File: config.mk
export PLATFORM = ihp-sg13g2
export DESIGN_NAME = dcache_mshr
export DESIGN_NICKNAME = d
export VERILOG_FILES = /design/src/rtl/dcache_pkg.sv /design/src/rtl/mshr_lowest_sel.sv /design/src/rtl/dcache_mshr.sv
export SDC_FILE = /design/constraint.sdc
export NUM_CORES = 1
export LEC_CHECK = 0
export BUFFER_PORTS_ARGS = -buffer_cell sg13g2_buf_4
export CAP_MARGIN = 10
export CORE_ASPECT_RATIO = 1.2
export CORE_MARGIN = 20
export CORE_UTILIZATION = 59
export DETAILED_ROUTE_END_ITERATION = 10
export GPL_ROUTABILITY_DRIVEN = 1
export PLACE_DENSITY = 0.83
export SYNTH_ARGS = -nofsm -noshare
export SYNTH_HDL_FRONTEND = slang
export SYNTH_SLANG_ARGS = --single-unit
export TNS_END_PERCENT = 5
File: constraint.sdc
create_clock -name clock -period 2.3 [get_ports clock]
set_input_delay 0.46 -clock clock [delete_from_list [all_inputs] [get_ports clock]]
set_output_delay 0.46 -clock clock [all_outputs]
set_load 0.005 [all_outputs]
File: src/rtl/dcache_pkg.sv
// Shared data-cache constants and the MSHR entry-state type.
package dcache_pkg;

    localparam int unsigned DCACHE_INDEX_SIZE = 4;
    localparam int unsigned DCACHE_TAG_SIZE   = 54;
    localparam int unsigned DCACHE_BLOCK_SIZE = 64;
    localparam int unsigned MEM_TAG_SIZE      = 4;

    typedef enum logic [1:0] {
        EntryInvalid,
        EntryPending,
        EntryWaiting
    } mshr_state_e;

endpackage

File: src/rtl/mshr_lowest_sel.sv
// One-hot select of the lowest set bit of a request vector.
module mshr_lowest_sel #(
    parameter int unsigned Width = 4
) (
    input  logic [Width-1:0] req_i,
    output logic [Width-1:0] gnt_o
);

    // Two's-complement trick isolates the least-significant set bit.
    assign gnt_o = req_i & (~req_i + Width'(1));

endmodule

File: src/rtl/dcache_mshr.sv
// Miss-status holding registers for data-cache load misses: allocate, merge,
// issue to memory, and write the returning block back as a one-cycle fill.
module dcache_mshr
    import dcache_pkg::*;
#(
    parameter int unsigned MSHR_DEPTH = 4
) (
    input  logic                         clock,
    input  logic                         reset,
    input  logic                         miss_valid,
    input  logic [DCACHE_INDEX_SIZE-1:0] miss_index,
    input  logic [DCACHE_TAG_SIZE-1:0]   miss_tag,
    output logic                         miss_ready,
    output logic                         miss_merged,
    output logic                         mem_req_valid,
    output logic [63:0]                  mem_req_addr,
    input  logic [MEM_TAG_SIZE-1:0]      mem_response,
    input  logic [MEM_TAG_SIZE-1:0]      mem_tag,
    input  logic [DCACHE_BLOCK_SIZE-1:0] load_data_in,
    output logic                         fill_valid,
    output logic [DCACHE_INDEX_SIZE-1:0] fill_index,
    output logic [DCACHE_TAG_SIZE-1:0]   fill_tag,
    output logic [DCACHE_BLOCK_SIZE-1:0] fill_data,
    output logic                         mshr_full,
    output logic                         mshr_empty
);

    mshr_state_e                  state_q [MSHR_DEPTH];
    mshr_state_e                  state_d [MSHR_DEPTH];
    logic [DCACHE_INDEX_SIZE-1:0] index_q [MSHR_DEPTH];
    logic [DCACHE_INDEX_SIZE-1:0] index_d [MSHR_DEPTH];
    logic [DCACHE_TAG_SIZE-1:0]   tag_q   [MSHR_DEPTH];
    logic [DCACHE_TAG_SIZE-1:0]   tag_d   [MSHR_DEPTH];
    logic [MEM_TAG_SIZE-1:0]      rsp_q   [MSHR_DEPTH];
    logic [MEM_TAG_SIZE-1:0]      rsp_d   [MSHR_DEPTH];

    logic                         fill_valid_q, fill_valid_d;
    logic [DCACHE_INDEX_SIZE-1:0] fill_index_q, fill_index_d;
    logic [DCACHE_TAG_SIZE-1:0]   fill_tag_q, fill_tag_d;
    logic [DCACHE_BLOCK_SIZE-1:0] fill_data_q, fill_data_d;

    logic [MSHR_DEPTH-1:0] invalid_vec, pending_vec, hit_vec, ret_vec;
    logic [MSHR_DEPTH-1:0] alloc_oh, issue_oh, ret_oh;
    logic                  alloc_en, accept_en;

    always_comb begin
        invalid_vec = '0;
        pending_vec = '0;
        hit_vec     = '0;
        ret_vec     = '0;
        for (int i = 0; i < MSHR_DEPTH; i++) begin
            invalid_vec[i] = (state_q[i] == EntryInvalid);
            pending_vec[i] = (state_q[i] == EntryPending);
            hit_vec[i]     = (state_q[i] != EntryInvalid) && (index_q[i] == miss_index)
                             && (tag_q[i] == miss_tag);
            // Only registered tags can match, so a same-cycle acceptance never does.
            ret_vec[i]     = (state_q[i] == EntryWaiting) && (mem_tag != '0)
                             && (rsp_q[i] == mem_tag);
        end
    end

    mshr_lowest_sel #(.Width(MSHR_DEPTH)) u_alloc_sel (.req_i(invalid_vec), .gnt_o(alloc_oh));
    mshr_lowest_sel #(.Width(MSHR_DEPTH)) u_issue_sel (.req_i(pending_vec), .gnt_o(issue_oh));
    mshr_lowest_sel #(.Width(MSHR_DEPTH)) u_ret_sel   (.req_i(ret_vec),     .gnt_o(ret_oh));

    assign mshr_empty    = &invalid_vec;
    assign mshr_full     = ~|invalid_vec;
    assign miss_ready    = ~mshr_full;
    assign miss_merged   = miss_valid & (|hit_vec);
    assign alloc_en      = miss_valid & ~(|hit_vec) & miss_ready;
    assign mem_req_valid = |pending_vec;
    assign accept_en     = mem_req_valid & (mem_response != '0);

    always_comb begin
        mem_req_addr = '0;
        for (int i = 0; i < MSHR_DEPTH; i++) begin
            if (issue_oh[i]) begin
                mem_req_addr = {3'b000, tag_q[i], index_q[i], 3'b000};
            end
        end
    end

    // Allocation, acceptance and return each target an entry in a distinct state.
    always_comb begin
        state_d = state_q;
        index_d = index_q;
        tag_d   = tag_q;
        rsp_d   = rsp_q;
        for (int i = 0; i < MSHR_DEPTH; i++) begin
            if (ret_oh[i]) begin
                state_d[i] = EntryInvalid;
            end else if (accept_en && issue_oh[i]) begin
                state_d[i] = EntryWaiting;
                rsp_d[i]   = mem_response;
            end else if (alloc_en && alloc_oh[i]) begin
                state_d[i] = EntryPending;
                index_d[i] = miss_index;
                tag_d[i]   = miss_tag;
            end
        end
    end

    always_comb begin
        fill_valid_d = |ret_oh;
        fill_index_d = fill_index_q;
        fill_tag_d   = fill_tag_q;
        fill_data_d  = fill_data_q;
        for (int i = 0; i < MSHR_DEPTH; i++) begin
            if (ret_oh[i]) begin
                fill_index_d = index_q[i];
                fill_tag_d   = tag_q[i];
                fill_data_d  = load_data_in;
            end
        end
    end

    always_ff @(posedge clock or negedge reset) begin
        if (!reset) begin
            for (int i = 0; i < MSHR_DEPTH; i++) begin
                state_q[i] <= EntryInvalid;
                index_q[i] <= '0;
                tag_q[i]   <= '0;
                rsp_q[i]   <= '0;
            end
            fill_valid_q <= 1'b0;
            fill_index_q <= '0;
            fill_tag_q   <= '0;
            fill_data_q  <= '0;
        end else begin
            state_q      <= state_d;
            index_q      <= index_d;
            tag_q        <= tag_d;
            rsp_q        <= rsp_d;
            fill_valid_q <= fill_valid_d;
            fill_index_q <= fill_index_d;
            fill_tag_q   <= fill_tag_d;
            fill_data_q  <= fill_data_d;
        end
    end

    assign fill_valid = fill_valid_q;
    assign fill_index = fill_index_q;
    assign fill_tag   = fill_tag_q;
    assign fill_data  = fill_data_q;

endmodule

# [Yosys cells after proc, flatten, opt, wreduce, memory -nomap -nowiden]
# Index checks and enable logic that the tools add are counted.
[totals] reg_bits=379 latch_bits=0 ram_bits=0 mem_bits_ro=0 out_inout_bits=192 n_memories=0
[op_classes] n_addsub=3 mul=0 div=0 magnitude_cmp=0 n_eq_ne=20 n_shift=0 mux=28 bitwise=19 reduce_logical=53
[op_table] operator="$mux 64" count=7
[op_table] operator="$eq 54x54->1" count=4
[op_table] operator="$mux 54" count=4
[op_table] operator="$mux 61" count=1
[op_table] operator="$eq 4x4->1" count=8
[op_table] operator="$logic_and 1x1->1" count=24
[op_table] operator="$mux 2" count=12
[op_table] operator="$mux 4" count=4
[op_table] operator="$reduce_or 4->1" count=4
[op_table] operator="$add 4x1->4 const B" count=3
[op_table] operator="$and 4x4->4" count=3
[op_table] operator="$not 4->4" count=3
[op_table] operator="$reduce_and 3->1" count=4
[op_table] operator="$reduce_bool 3->1" count=4
[op_table] operator="$reduce_bool 4->1" count=3
[op_table] operator="$not 1->1" count=9
[op_table] operator="$eq 2x1->1 const B" count=4
[op_table] operator="$eq 2x2->1 const B" count=4
[op_table] operator="$logic_not 2->1" count=4
[op_table] operator="$reduce_and 2->1" count=4
[op_table] operator="$reduce_bool 2->1" count=4
[op_table] operator="$and 1x1->1" count=4
[op_table] operator="$reduce_and 4->1" count=1
[op_table] operator="$logic_not 1->1" count=1

# [Depth between registers and ports, before layout]
# Gate-level depths: netlist of run 1.
[logic_depth] word_depth=11 depth_mapped=13 depth_no_buf=8

# [Hierarchy]
# Synthesis of run 1 repeated with hierarchy kept, for this count alone.
[hier_totals] hier_cells=2469 area_unflattened_um2=42325.7
[modules_own_cells] mod="dcache_mshr" instances=1 cells_per_inst=2451 area_each_um2=42146.1
[modules_own_cells] mod="mshr_lowest_sel" instances=3 cells_per_inst=6 area_each_um2=59.9

# [Worst setup path after synthesis of run 1]
# Ideal clock, no wire load.
[synth_path] path_kind="input-to-reg" start="in miss_tag[41]" end="reg tag_q[42] (netlist name)" arrival_ps=1778 required_ps=2182 slack_ps=404 cell_stages=13 path_buffers=5 path_cell_list="buf_16 xor2_1 nor4_2 nand4_1 nor4_2 a22oi_1 and2_2 buf_8 and4_2 buf_8 buf_16 buf_16 mux2_1"
[synth_via] elab_chain_cells=8 elab_cells_between_ends=14 cone_classes="eq/ne (4); bitwise (3); reduce/logical (7)"
[synth_rtl] element="start: declaration" line="dcache_mshr.sv:12" source="input logic [DCACHE_TAG_SIZE-1:0] miss_tag,"
[synth_rtl] element="$eq 54x54->1" line="dcache_mshr.sv:55" source="&& (tag_q[i] == miss_tag);"
[synth_rtl] element="$logic_and 1x1->1" line="dcache_mshr.sv:55"
[synth_rtl] element="$reduce_or 4->1 (*)" line="dcache_mshr.sv:70" source="assign alloc_en = miss_valid & ~(|hit_vec) & miss_ready;"
[synth_rtl] element="$not 1->1 (*)" line="dcache_mshr.sv:70"
[synth_rtl] element="$and 1x1->1 (*) (2 in series)" line="dcache_mshr.sv:70"
[synth_rtl] element="$logic_and 1x1->1 (*)" line="dcache_mshr.sv:95" source="end else if (alloc_en && alloc_oh[i]) begin"
[synth_rtl] element="$reduce_and 3->1 (no line) (*)"
[synth_rtl] element="end signal: assignment" line="dcache_mshr.sv:132" source="tag_q <= tag_d;"
[synth_rtl] element="end: declaration" line="dcache_mshr.sv:32" source="logic [DCACHE_TAG_SIZE-1:0] tag_q [MSHR_DEPTH];"
# Mark *: on every way between the ends. The rest lies on a longest branch, timed or not.
# A chain may end at the register's enable or synchronous reset.

# [Worst setup path in the final report of run 1]
[layout_path] start="in miss_tag[3]" end="out miss_merged"
[layout_via] elab_chain_cells=4 elab_cells_between_ends=10 cone_classes="eq/ne (4); bitwise (1); reduce/logical (5)"
[layout_rtl] element="$eq 54x54->1" line="dcache_mshr.sv:55"
[layout_rtl] element="$logic_and 1x1->1" line="dcache_mshr.sv:55"
[layout_rtl] element="$reduce_or 4->1 (*)" line="dcache_mshr.sv:69" source="assign miss_merged = miss_valid & (|hit_vec);"
[layout_rtl] element="$and 1x1->1 (*)" line="dcache_mshr.sv:69"
[layout_rtl] element="end: declaration" line="dcache_mshr.sv:14" source="output logic miss_merged,"
# Marked as above.

==> results of run 1 <==
==> worst max-delay path, delay by kind of cell <==
kind                      cells  cell delay (ps)
and+or+nand+nor               5              790
AOI/OAI and AO/OA             1              130
xor gates and xnor gates      1              130
buffers and inverters         3              310
==> metal layers <==
layer,wire length (um),track usage (%)
Metal2,46500,33.1
Metal4,8770,2.27
Metal5,51,0
Metal3,45400,21.8
==> through the flow <==
step | std cells | worst slack (ps) | hold slack (ps)
3_5_place_dp | 2380 | -130 | 303
6_report | 2447 | 13.1 | 317
5_1_grt | 2447 | -29.3 | 323
4_1_cts | 2438 | 16.8 | 311
2_1_floorplan | 2162 | 404 | 287
3_3_place_gp | 2380 | -129 | 296
==> report_power, final <==
part | switching [mW] | internal, mW
Clock | 1.97 | 3.67
Combinational | 4.70 | 5.95
Sequential | 2.40 | 13.5
Total | 9.06 | 23.2
==> repair_timing <==
action	CTS	global route
hold endpoints to repair	0	0
endpoints found under the setup margin	3	2
cloned	0	0
pin swaps	1	17
hold buffers	0	0
gates resized for setup	5	19
setup buffers	0	10
==> state kept, by name, summed over array words and instances, names as in the netlist <==
name and flops:
tag_q 216, fill_data 64, fill_tag 54, index_q 16, rsp_q 16, state_q 8, fill_index 4, fill_valid 1
==> cells by family after synthesis <==
family	Yosys count	synth area share, %
simple gates	473	10.4
compound gates	229	5.53
xor+xnor	199	7.02
buf+inv	460	13.6
mux	416	18.3
flops	379	45.1
other cells	1	0.0176
==> cell type report <==
class                           count  area [um2]
Timing Repair Buffer              624        7760
Inverter                           63         343
Clock buffer                       58        2630
Fill cell                        2874       21800
Multi-Input combinational cell   1317       17100
Tie cell                            6        43.5
Sequential cell                   379       18600
==> Yosys cell counts, drive strengths merged, types with 16 or more instances <==
cell type  instances
a21oi             69
a22oi             88
buf              397
dfrbpq           379
inv               63
mux2             416
nand2            128
nand2b            73
nand3             66
nand4             24
nor2              72
nor2b             33
nor3              16
nor4              52
o21ai             64
xnor2             26
xor2             173
==> how the worst max path moves through the flow <==
stage                  endpoint  slack, ps  depth (start not counted)
detailed placement   tag_q[154]       -130                         12
floorplan             tag_q[42]        400                         13
global placement     tag_q[154]       -130                         12
CTS                 miss_merged         20                         10
global route        miss_merged        -30                         10
finish              miss_merged         10                         10
==> results.json, run 1 <==
{
  "rsz0062_at_grt": "yes",
  "drtIter0Drc": 1265,
  "hold_class": "flip-flop to flip-flop",
  "arrival_ps": 1830,
  "cp-start-kind": "input port",
  "fp.dieW_um": 281,
  "min_path_cells": 2,
  "initial_core_util_pct": 60.3,
  "fin_crit_sh_pct": 99.4,
  "cts_tree": "done",
  "netlist_area_um2": 41200,
  "hold_path_end": "rsp_q[15]",
  "layout_commonest_cell": "mux2_1",
  "cp_max_fo": 8,
  "maxCapViolCount": 0,
  "synth_area_leaders": "dfrbpq_1, mux2_1, xor2_1",
  "finalClockSkew_ps": 7.78,
  "drv_slew": 0,
  "drt-total-wl_mm": 101,
  "drc": 0,
  "fin_tns_setup_ps": 0,
  "yosysUniqueCellTypes": 32,
  "final_area_um2": 46500,
  "cpMaxStageDelayCell": "nand4_1",
  "ff2ff_path_depth": 12,
  "vias_per_cell": 7.08,
  "hpwl_mm": 80.2,
  "drv_fanout": 0,
  "critical_path_class": "input port to output port",
  "place.gp.congestion": 0.624,
  "n_antenna_cell": 0,
  "ant_nets": 0,
  "powerDensity_nw_per_um2": 693,
  "grt_start_max_net_pins": 9,
  "synth_cells": 2157,
  "track_usage_pct": 13.9,
  "fp-row-count": 75,
  "r2r_slack_ps": 190,
  "critPathCaptureType": "output port",
  "taps": 0,
  "mostFrequentLayoutCells": "mux2_1, dfrbpq_1, buf_4",
  "coreArea_um2": 68300,
  "ys_seq_area_share_pct": 45.1,
  "max_stage_delay_ps": 210,
  "vias": 17300,
  "total_power_mw": 32.2,
  "hold_viol": 0,
  "layout_min_cycle_time_ps": 2290,
  "leakage_nw": 1810,
  "post-route-util_pct": 68.0,
  "dieArea_um2": 92600,
  "cp_common_cell": "nor4_2",
  "num-nets-final": 2581,
  "tightest_slew_ps": 572,
  "first_pass_iters": 8,
  "num_io_pins": 325,
  "grt_pass1_vias": 17300,
  "setup_viol": 0,
  "vdd_drop_max_uv": 15500,
  "clock_sinks": 379,
  "netlist.area_leader.share_pct": 45.1,
  "hold_start": "rsp_q[15]",
  "crit_path_cell_trace": "buf_16, xor2_1, nor4_2, buf_2, nand4_1, nor4_2, a22oi_1, and2_2, nor2b_1, buf_4",
  "grt-ovfl-total": 0,
  "htreeDepth": 3,
  "place_area_um2": 43600,
  "die_y_um": 329,
  "grt_pass1_wl_mm": 144,
  "clkTransAtPathRegs_ps": 20,
  "portBuffers": 318,
  "cts_root_buffer": "buf_16",
  "drt-wirelength-per-cell_um": 41.2,
  "reg2reg_from": "tag_q[164]",
  "startpoint": "miss_tag[3]",
  "syn_to_final_growth_pct": 12.9,
  "relSlewSlack_pct": 77.2,
  "r2r_end": "tag_q[123]",
  "clkLatencyLatePin_ps": 280,
  "synth_seq_cells": 379,
  "outcome": "finished clean",
  "synth_warnings": 1,
  "required_ps": 1840,
  "drive_gt1_share_pct": 20.1,
  "ys.flop_type": "dfrbpq_1",
  "numCtsBuffers": 57,
  "synth_largest_area_cell": "dfrbpq_1",
  "antenna_found_initial": 0,
  "clockBufferDepth": 3,
  "syn_area_per_cell_um2": 19.1,
  "clock.fmax_ghz": 0.437
}
Power figures use the tool's default switching activity.
==> run 2, diff against run 1 <==
Settings changed: SETUP_SLACK_MARGIN set to 0.1.
==> run 2 against run 1 <==
  * Combinational power about the same
  * Critical path depth stayed put
  * Power about the same
  * Global-route usage about the same
  * Count of clock-buffer cells in the layout did not move
  * Utilization grew 0.096 points
  * Hold slack worse by 0.53 ps
  * Fmax grew 1.7%
==> results.json, run 2 (synthesis gave the netlist of run 1 again) <==
{
  "clkLatencyLatePin_ps": 280,
  "maxCapViolCount": 0,
  "arrival_ps": 1790,
  "wl_metal4_mm": 8.79,
  "antenna_found_initial": 0,
  "num-nets-final": 2582,
  "num_io_pins": 325,
  "powerDensity_nw_per_um2": 693,
  "required_ps": 1840,
  "n_antenna_cell": 0,
  "vias_per_cell": 7.07,
  "fin_tns_setup_ps": 0,
  "fin_crit_sh_pct": 97.8,
  "fp.dieW_um": 281,
  "place.gp.congestion": 0.624,
  "layout_min_cycle_time_ps": 2250,
  "relSlewSlack_pct": 77.3,
  "layout_setup_ws_ps": 50.5,
  "numCtsBuffers": 57,
  "critPathCaptureType": "output port",
  "ant_nets": 0,
  "vias": 17300,
  "place_ws_ps": -130,
  "drv_slew": 0,
  "hold_viol": 0,
  "grt_pass1_vias": 17300,
  "crit_path_cell_trace": "buf_8, xor2_1, nor4_2, buf_2, nand4_1, nor4_2, a22oi_1, and2_2, nor2b_1, buf_4",
  "fp-row-count": 75,
  "grt_pass1_wl_mm": 145,
  "first_pass_iters": 7,
  "die_y_um": 329,
  "setup_viol": 0,
  "max_stage_delay_ps": 220,
  "drv_fanout": 0,
  "mostFrequentLayoutCells": "mux2_1, dfrbpq_1, buf_4",
  "wl_metal2_mm": 46.7,
  "cpMaxStageDelayCell": "nand4_1",
  "metal3_length_mm": 45.4,
  "coreArea_um2": 68300,
  "cp_common_cell": "nor4_2",
  "track_usage_pct": 14.0,
  "drc": 0,
  "clock.fmax_ghz": 0.445,
  "clock_sinks": 379,
  "vdd_drop_max_uv": 15600,
  "taps": 0,
  "largest-register": "tag_q",
  "drive_gt1_share_pct": 20.5,
  "finalClockSkew_ps": 8.05,
  "cts_tree": "done",
  "whs_ps": 316,
  "grt_start_max_net_pins": 9,
  "critical_path_class": "input port to output port",
  "portBuffers": 318,
  "outcome": "finished clean",
  "largest_reg_flops": 216,
  "hpwl_mm": 80.2,
  "drtIter0Drc": 1432,
  "cp-start-kind": "input port",
  "drt-wirelength-per-cell_um": 41.3,
  "syn_to_final_growth_pct": 13.1,
  "clkTransAtPathRegs_ps": 20,
  "initial_core_util_pct": 60.3,
  "rsz0062_at_grt": "yes",
  "htreeDepth": 3,
  "hold_class": "flip-flop to flip-flop",
  "grt-ovfl-total": 0,
  "cts_root_buffer": "buf_16",
  "drt-total-wl_mm": 101,
  "cp_max_fo": 7,
  "layout_commonest_cell": "mux2_1",
  "clockBufferDepth": 3,
  "dieArea_um2": 92600,
  "leakage_nw": 1800,
  "tightest_slew_ps": 570
}
[run 2: cell count changes in the layout (fill, tap and decap cells not counted), sizes merged]
cell	change
buf	+1
[run 2: cell type report]
cell class	instances	area, um2
Clock buffer	58	2630
Fill cell	2868	21800
Inverter	63	343
Multi-Input combinational cell	1317	17100
Sequential cell	379	18600
Tie cell	6	43.5
Timing Repair Buffer	625	7820
[run 2: power by group]
group          switching, mW  internal, mW  total, mW
Sequential              2.39          13.5       15.9
Clock                   1.97          3.67       5.64
Combinational           4.70          5.97       10.7
[run 2: worst max-delay path, delay by kind of cell]
family / cells / cell delay, ps
xor gates and xnor gates: 1 / 110
and+or+nand+nor: 5 / 780
AOI/OAI and AO/OA: 1 / 120
buffers and inverters: 3 / 310
[run 2: path summary, 6_finish.rpt]
path	depth (start not counted)	slack [ps]	from	to
setup reg to reg	12	120	tag_q[163]	tag_q[123]
hold reg to reg	2	320	rsp_q[15]	rsp_q[15]
max in group asynchronous	4	1140	reset	tag_q[91]
min in group asynchronous	2	560	reset	tag_q[106]
setup / recovery	10	50	miss_tag[1]	miss_merged
hold / removal	2	320	rsp_q[15]	rsp_q[15]
[run 2: routing by layer]
metal	vias to the layer above	GRT usage, %	part of all wire [%]
Metal1	8056	-	-
Metal2	8392	33.4	46
Metal3	819	21.9	45
Metal4	30	2.17	8.7
Metal5	-	0	0.092
[run 2: through the flow]
step | util (%) | cell area (um2) | total power, mW | instances
4_1_cts | 68.0 | 46400 | 32.0 | 2445
6_report | 68.1 | 46500 | 32.2 | 2448
3_5_place_dp | 63.8 | 43600 | 26.2 | 2380
5_1_grt | 68.1 | 46500 | 33.4 | 2448
3_3_place_gp | 63.8 | 43600 | 25.8 | 2380
2_1_floorplan | - | 41200 | 22.4 | 2162
[run 2: timing repair]
| action | CTS | global route |
|---|---|---|
| endpoints found under the hold margin | 0 | 0 |
| hold buffers | 0 | 0 |
| pin swaps | 5 | 21 |
| setup endpoints to repair | 29 | 124 |
| gates cloned | 0 | 0 |
| resized for setup | 19 | 16 |
| setup buffers | 7 | 3 |
